**config.mk**
```make
export PLATFORM = ihp-sg13g2
export DESIGN_NAME = posit_denormalize_pipe
export DESIGN_NICKNAME = d
export VERILOG_FILES = /design/src/rtl/posit_defines.sv /design/src/rtl/posit_denormalize_pipe_lane.sv /design/src/rtl/posit_denormalize_pipe.sv
export SDC_FILE = /design/constraint.sdc
export NUM_CORES = 1
export LEC_CHECK = 0
export BUFFER_PORTS_ARGS = -buffer_cell sg13g2_buf_1
export CAP_MARGIN = 40
export CORE_UTILIZATION = 62
export CTS_CLUSTER_DIAMETER = 100
export DETAILED_ROUTE_END_ITERATION = 12
export HOLD_SLACK_MARGIN = 0.1
export PLACE_DENSITY = 0.85
export SLEW_MARGIN = 30
export SYNTH_ARGS = -nofsm -noshare
export SYNTH_HDL_FRONTEND = slang
export SYNTH_HIERARCHICAL = 1
export SYNTH_SLANG_ARGS = --single-unit
```
**constraint.sdc**
```tcl
create_clock -name clk -period 5.3 [get_ports clk]
set_input_delay 1.06 -clock clk [delete_from_list [all_inputs] [get_ports clk]]
set_output_delay 1.06 -clock clk [all_outputs]
set_load 0.03 [all_outputs]
```
**src/rtl/posit_defines.sv**
```systemverilog
//==============================================================================
// Module      : posit_defines (package)
// Description : Width helpers, run-length detector and saturating add shared by
//               the posit denormalisation pipeline.
// Revision    : 1.0 - initial release
//==============================================================================
`default_nettype none

package posit_defines;

  function automatic int get_denorm_scale_width(input int n, input int es);
    return $clog2((n - 1) << es) + 1;
  endfunction

  function automatic int get_denorm_frac_width(input int n, input int es);
    return (n - es - 3 > 0) ? (n - es - 3) : 1;
  endfunction

  // LOD_N: number of zeros above the leading one within v[w-1:0] (w when v is 0).
  function automatic int lod_n(input logic [63:0] v, input int w);
    int  cnt;
    logic found;
    cnt   = 0;
    found = 1'b0;
    for (int i = 63; i >= 0; i--) begin
      if (i < w && !found) begin
        if (v[i]) found = 1'b1;
        else      cnt   = cnt + 1;
      end
    end
    return cnt;
  endfunction

  function automatic logic [31:0] sat_add32(input logic [31:0] a, input logic [31:0] b);
    logic [32:0] s;
    s = {1'b0, a} + {1'b0, b};
    return s[32] ? '1 : s[31:0];
  endfunction

endpackage

`default_nettype wire

```
**src/rtl/posit_denormalize_pipe_lane.sv**
```systemverilog
//==============================================================================
// Module      : posit_denorm_lane
// Description : One posit decode lane: stage 1 takes |word| and the regime run,
//               stage 2 forms signed scale and fraction. Each stage has a load.
// Revision    : 1.0 - initial release
//==============================================================================
`default_nettype none

module posit_denorm_lane
  import posit_defines::*;
#(
  parameter int POSIT_WIDTH = 32,
  parameter int POSIT_ES    = 2,
  parameter int SCALE_W     = get_denorm_scale_width(POSIT_WIDTH, POSIT_ES),
  parameter int FRAC_W      = get_denorm_frac_width(POSIT_WIDTH, POSIT_ES)
) (
  input  logic                      clk,
  input  logic                      rst,
  input  logic                      load1,
  input  logic                      load2,
  input  logic [POSIT_WIDTH-1:0]    posit,
  output logic                      sign,
  output logic                      nar,
  output logic                      zero,
  output logic [SCALE_W-1:0]        scale,
  output logic [FRAC_W-1:0]         frac
);

  localparam int N        = POSIT_WIDTH;
  localparam int ES       = POSIT_ES;
  localparam int KW       = $clog2(N) + 1;
  localparam int EXP_SH   = (N - 1 - ES > 0) ? (N - 1 - ES) : 0;
  localparam int FRAC_SH  = (N - 1 - ES - FRAC_W > 0) ? (N - 1 - ES - FRAC_W) : 0;
  localparam bit HAS_FRAC = (N - ES - 3) > 0;

  typedef struct packed {
    logic                      sign;
    logic                      nar;
    logic                      zero;
    logic signed [SCALE_W-1:0] scale;
    logic [FRAC_W-1:0]         frac;
  } posit_denorm_t;

  logic          s1_sign, s1_nar, s1_zero, s1_rc;
  logic [KW-1:0] s1_k0;
  logic [N-2:0]  s1_u;

  logic [N-1:0]  neg;
  logic [N-2:0]  u_c;
  logic [N-2:0]  run_src;
  logic [KW-1:0] k0_c;

  always_comb begin
    neg     = ~posit + N'(1);
    u_c     = posit[N-1] ? neg[N-2:0] : posit[N-2:0];
    run_src = u_c[N-2] ? ~u_c : u_c;
    k0_c    = KW'(lod_n(64'(run_src), N - 1));
  end

  always_ff @(posedge clk or posedge rst) begin
    if (rst) begin
      s1_sign <= 1'b0;
      s1_nar  <= 1'b0;
      s1_zero <= 1'b0;
      s1_rc   <= 1'b0;
      s1_k0   <= '0;
      s1_u    <= '0;
    end else if (load1) begin
      s1_sign <= posit[N-1];
      s1_nar  <= (posit == {1'b1, {(N-1){1'b0}}});
      s1_zero <= (posit == '0);
      s1_rc   <= u_c[N-2];
      s1_k0   <= k0_c;
      s1_u    <= u_c;
    end
  end

  logic [N-2:0]  rem;
  int            k_c;
  int            exp_c;
  posit_denorm_t nxt;
  posit_denorm_t s2;

  // Shifting out the regime and its terminator leaves exponent then fraction
  // MSB-aligned; bits past the word end shift in as zero.
  always_comb begin
    rem      = s1_u << (s1_k0 + KW'(1));
    k_c      = s1_rc ? (int'(s1_k0) - 1) : -int'(s1_k0);
    exp_c    = int'(rem >> EXP_SH);
    nxt      = '0;
    nxt.sign = s1_sign;
    nxt.nar  = s1_nar;
    nxt.zero = s1_zero;
    if (!s1_nar && !s1_zero) begin
      nxt.scale = SCALE_W'((k_c <<< ES) + exp_c);
      if (HAS_FRAC) nxt.frac = FRAC_W'(rem >> FRAC_SH);
    end
  end

  always_ff @(posedge clk or posedge rst) begin
    if (rst)        s2 <= '0;
    else if (load2) s2 <= nxt;
  end

  assign sign  = s2.sign;
  assign nar   = s2.nar;
  assign zero  = s2.zero;
  assign scale = s2.scale;
  assign frac  = s2.frac;

endmodule

`default_nettype wire

```
**src/rtl/posit_denormalize_pipe.sv**
```systemverilog
//==============================================================================
// Module      : posit_denormalize_pipe
// Description : N_LANES posit decoders behind one elastic two-stage handshake.
//               Define POSIT_DENORM_STATS_EN for saturating delivery counters.
// Revision    : 1.0 - initial release
//==============================================================================
`default_nettype none

module posit_denormalize_pipe
  import posit_defines::*;
#(
  parameter int POSIT_WIDTH = 32,
  parameter int POSIT_ES    = 2,
  parameter int N_LANES     = 4,
  localparam int SCALE_W    = get_denorm_scale_width(POSIT_WIDTH, POSIT_ES),
  localparam int FRAC_W     = get_denorm_frac_width(POSIT_WIDTH, POSIT_ES)
) (
  input  logic                           clk,
  input  logic                           rst,
  input  logic                           s_valid_i,
  output logic                           s_ready_o,
  input  logic [N_LANES*POSIT_WIDTH-1:0] s_posit_i,
  output logic                           m_valid_o,
  input  logic                           m_ready_i,
  output logic [N_LANES-1:0]             m_sign_o,
  output logic [N_LANES-1:0]             m_nar_o,
  output logic [N_LANES-1:0]             m_zero_o,
  output logic [N_LANES*SCALE_W-1:0]     m_scale_o,
  output logic [N_LANES*FRAC_W-1:0]      m_frac_o
`ifdef POSIT_DENORM_STATS_EN
  ,
  output logic [31:0]                    stat_beats_o,
  output logic [31:0]                    stat_nar_o,
  output logic [31:0]                    stat_zero_o
`endif
);

  logic v1, v2, en1, en2, load1, load2;

  assign en2       = ~v2 | m_ready_i;
  assign en1       = ~v1 | en2;
  assign s_ready_o = en1;
  assign m_valid_o = v2;
  assign load1     = en1 & s_valid_i;
  assign load2     = en2 & v1;

  always_ff @(posedge clk or posedge rst) begin
    if (rst) begin
      v1 <= 1'b0;
      v2 <= 1'b0;
    end else begin
      if (en1) v1 <= s_valid_i;
      if (en2) v2 <= v1;
    end
  end

  for (genvar g = 0; g < N_LANES; g++) begin : g_lane
    posit_denorm_lane #(
      .POSIT_WIDTH (POSIT_WIDTH),
      .POSIT_ES    (POSIT_ES),
      .SCALE_W     (SCALE_W),
      .FRAC_W      (FRAC_W)
    ) u_lane (
      .clk   (clk),
      .rst   (rst),
      .load1 (load1),
      .load2 (load2),
      .posit (s_posit_i[g*POSIT_WIDTH +: POSIT_WIDTH]),
      .sign  (m_sign_o[g]),
      .nar   (m_nar_o[g]),
      .zero  (m_zero_o[g]),
      .scale (m_scale_o[g*SCALE_W +: SCALE_W]),
      .frac  (m_frac_o[g*FRAC_W +: FRAC_W])
    );
  end

`ifdef POSIT_DENORM_STATS_EN
  logic [31:0] nar_lanes, zero_lanes;

  always_comb begin
    nar_lanes  = '0;
    zero_lanes = '0;
    for (int i = 0; i < N_LANES; i++) begin
      nar_lanes  = nar_lanes  + 32'(m_nar_o[i]);
      zero_lanes = zero_lanes + 32'(m_zero_o[i]);
    end
  end

  always_ff @(posedge clk or posedge rst) begin
    if (rst) begin
      stat_beats_o <= '0;
      stat_nar_o   <= '0;
      stat_zero_o  <= '0;
    end else if (m_valid_o & m_ready_i) begin
      stat_beats_o <= sat_add32(stat_beats_o, 32'd1);
      stat_nar_o   <= sat_add32(stat_nar_o, nar_lanes);
      stat_zero_o  <= sat_add32(stat_zero_o, zero_lanes);
    end
  end
`endif

endmodule

`default_nettype wire

```
==> flow_summary.ini <==
[status]
status = finished, final reports clean

[synthesis]
syn-cell-area_um2 = 52400
ys_seq_elements = 310
yosysSeqAreaShare_pct = 29.0
synth_top_area_share_pct = 29.0
synthTopCellsByCount = 390 x nor2_1, 345 x nand2_1, 316 x a21oi_1, 310 x dfrbpq_1, 286 x o21ai_1
syn_nets = 3833
synthFlopType = dfrbpq_1
synth.most_common_cell = nor2_1
yosys_warnings = 7
synth_cell_types = 43
yosysTopAreaCell = dfrbpq_1
synth.avg_cell_area_um2 = 14.2
synthTopCellsByArea = dfrbpq_1 29%, mux4_1 7.8%, mux2_1 6.0%
syn_inst = 3701

[power_and_ir_drop]
p_total_mw = 9.89
ir_drop_v = 0.00405
switchingPower_mw = 3.18
switching_share_pct = 32.2
pwr-share-clk_pct = 21.2
power.internal_mw = 6.71
power_density_nw_per_um2 = 177
p_comb_share_pct = 35.8
pwr-share-seq_pct = 43.0
leakagePower_nw = 2030

[critical_path]
cp_top_family = simple AND/OR/NAND/NOR gates
rr_worst_depth = 12
slowest_stage = nor4_2
critPathArrivalTime_ns = 5.16
endpoint_kind = flop
start_kind = input port
path_class = in2reg
cp.required_ns = 5.42
crit_path_max_incr_delay_ns = 0.35
path_max_fanout = 7
path_buf_inv = 3
worstSetupPathDepth = 21
worstPathCellList = buf_1, nor4_2, and3_1, buf_1, nand3_1, a21o_1, and2_1, mux2_1, nand4_1, nor4_2, nand4_1, o21ai_1, mux2_1, a22oi_1, nand4_1, nand3_1, buf_1, xor2_1, mux2_1, nand2_1, a221oi_1

[clock_network]
cts_sinks = 310
cts.reportedPaths.clkPinSlew_ns = 0.02
cts_made_buffers = 49
clk_root_buffer_cell = buf_16
clock_path_buffers = 3
cts_tree = built
clk_latency_ns = 0.28
postCtsSetupBuffers = 0
ctsHoldBuffers = 0
ctsResizeCount = 0
cts_max_level = 3

[route]
antenna_left = 0
metal3WireLength_mm = 53.8
routed_wl_mm = 122
drt-initial-drc-count = 2282
dr.pass1.iters = 5
wl_metal2_mm = 58.7
wl_per_cell_um = 30.1
drc_errors = 0
via_per_inst = 7.28
vias = 29400
route.metal4.wl_mm = 9.19

[global_routing]
grt_pass1_wl_mm = 188
track_usage_pct = 14.5
grt_pass1_vias = 28000
grt-ovfl-total = 0
grt_start_max_net_pins = 9
antenna_found_initial = 0

[layout]
synthToLayoutAreaGrowth_pct = 6.82
layout-drive-gt1-share_pct = 2.70
fillerInstances = 4144
diodes = 0
nNetsFinal = 4171

[floorplan]
initial_core_util_pct = 62.8
core-area_um2 = 83400
taps = 0
ios = 286
fp-row-count = 76
die-height_um = 326
die_w_um = 326
die_area_um2 = 106000

[timing]
hold_viol_final = 0
whs_ns = 0.283
worst_slew_pin_slew_ns = 0.640
fin_crit_ns = 5.04
finalCritPeriodShare_pct = 95.1
fmaxAchievable_mhz = 198
relSlewSlack_pct = 74.5
finalClockSkew_ns = 0.00587
setup_viol = 0
maxSlewViolCount = 0
fanout_violations = 0

[placed_design]
place_hpwl_mm = 97.0
globalplace.congestion = 0.575
portBuffers = 285

[worst_hold_path]
holdPathStages = 2
hold_class = reg2reg

[job]
drv_cap = 0
[final cells by class]
class	count	area, um^2	area share, %
multi-input cells	2925	33300	59.4
inverters	125	682	1.22
repair buffers	628	4560	8.15
clock buffers	50	2270	4.05
flip-flops and latches	310	15200	27.1
clock inverters	3	20.0	0.0356
[layer usage]
metal   global-route usage, %  part of all wire (%)  vias up
Metal1                      -                     -    14200
Metal2                   35.8                    48    13700
Metal3                   22.7                    44     1465
Metal4                  0.908                   7.5       35
Metal5                      0                  0.16        -
[cells in the final DEF (no fill, tap or decap), types with 63 or more instances in the layout]
cell / n
a22oi_1: 145
nand4_1: 98
a21oi_1: 316
nor2_1: 390
inv_1: 125
and2_1: 125
mux2_1: 173
nand2b_1: 63
o21ai_1: 286
buf_1: 626
xor2_1: 100
nand2_1: 345
xnor2_1: 162
nor3_1: 90
dfrbpq_1: 310
nand3_1: 102
mux4_1: 107
[cell families after synthesis]
logic type                count (synthesis)  share of synthesized area (%)
DFF                                     310                           29.0
xor gates and xnor gates                262                           7.26
buffers and inverters                   466                           7.55
AOI/OAI and AO/OA                       868                           16.6
and+or+nand+nor                        1510                           25.7
muxes                                   285                           14.0
[path summary, 6_finish.rpt]
| path | to | from | slack [ns] |
|---|---|---|---|
| max reg2reg | g_lane[0].u_lane/frac[26] | g_lane[0].u_lane/s1_k0[0] | 2.85 |
| min reg2reg | g_lane[1].u_lane/scale[7] | g_lane[1].u_lane/scale[7] | 0.28 |
| max | g_lane[0].u_lane/s1_k0[0] | s_posit_i[0] | 0.26 |
| min | g_lane[1].u_lane/scale[7] | g_lane[1].u_lane/scale[7] | 0.28 |
| min in group asynchronous | v1 | rst | 1.17 |
| max in group asynchronous | g_lane[3].u_lane/s1_sign | rst | 2.94 |
[sequential cells by signal, summed over array words and instances, names as in the netlist]
name,flops
m_valid_o,1
g_lane.u_lane/scale,32
g_lane.u_lane/s1_rc,4
g_lane.u_lane/s1_u,120
g_lane.u_lane/s1_sign,4
g_lane.u_lane/frac,108
g_lane.u_lane/s1_nar,4
g_lane.u_lane/s1_k0,20
g_lane.u_lane/zero,4
g_lane.u_lane/sign,4
g_lane.u_lane/s1_zero,4
g_lane.u_lane/nar,4
v1,1
[power groups by stage]
stage          registers, mW  logic [mW]  clock network (mW)
2_1_floorplan           4.55        2.23                   0
3_3_place_gp            4.25        3.41                   0
3_5_place_dp            4.26        3.47                   0
4_1_cts                 4.25        3.50                2.10
5_1_grt                 4.31        3.81                2.19
6_report                4.25        3.54                2.10
[per-stage QoR]
step | utilization (%) | instance area, um^2 | instances | setup slack, ns | TNS, ns
5_1_grt | 67.1 | 56000 | 4041 | -0.0114 | -0.0114
3_5_place_dp | 64.4 | 53700 | 3987 | 0.140 | 0
6_report | 67.1 | 56000 | 4041 | 0.259 | 0
3_3_place_gp | 64.4 | 53700 | 3987 | 0.262 | 0
2_1_floorplan | - | 52400 | 3701 | 0.924 | 0
4_1_cts | 67.1 | 56000 | 4040 | 0.466 | 0
[worst min-delay path: cells and delay by family (launching register included)]
family | cells | cell delay, ns
AOI/OAI and AO/OA | 1 | 0.04
and+or+nand+nor | 1 | 0.04
DFF | 1 | 0.17
No activity file was read; power rests on OpenSTA's default activity.
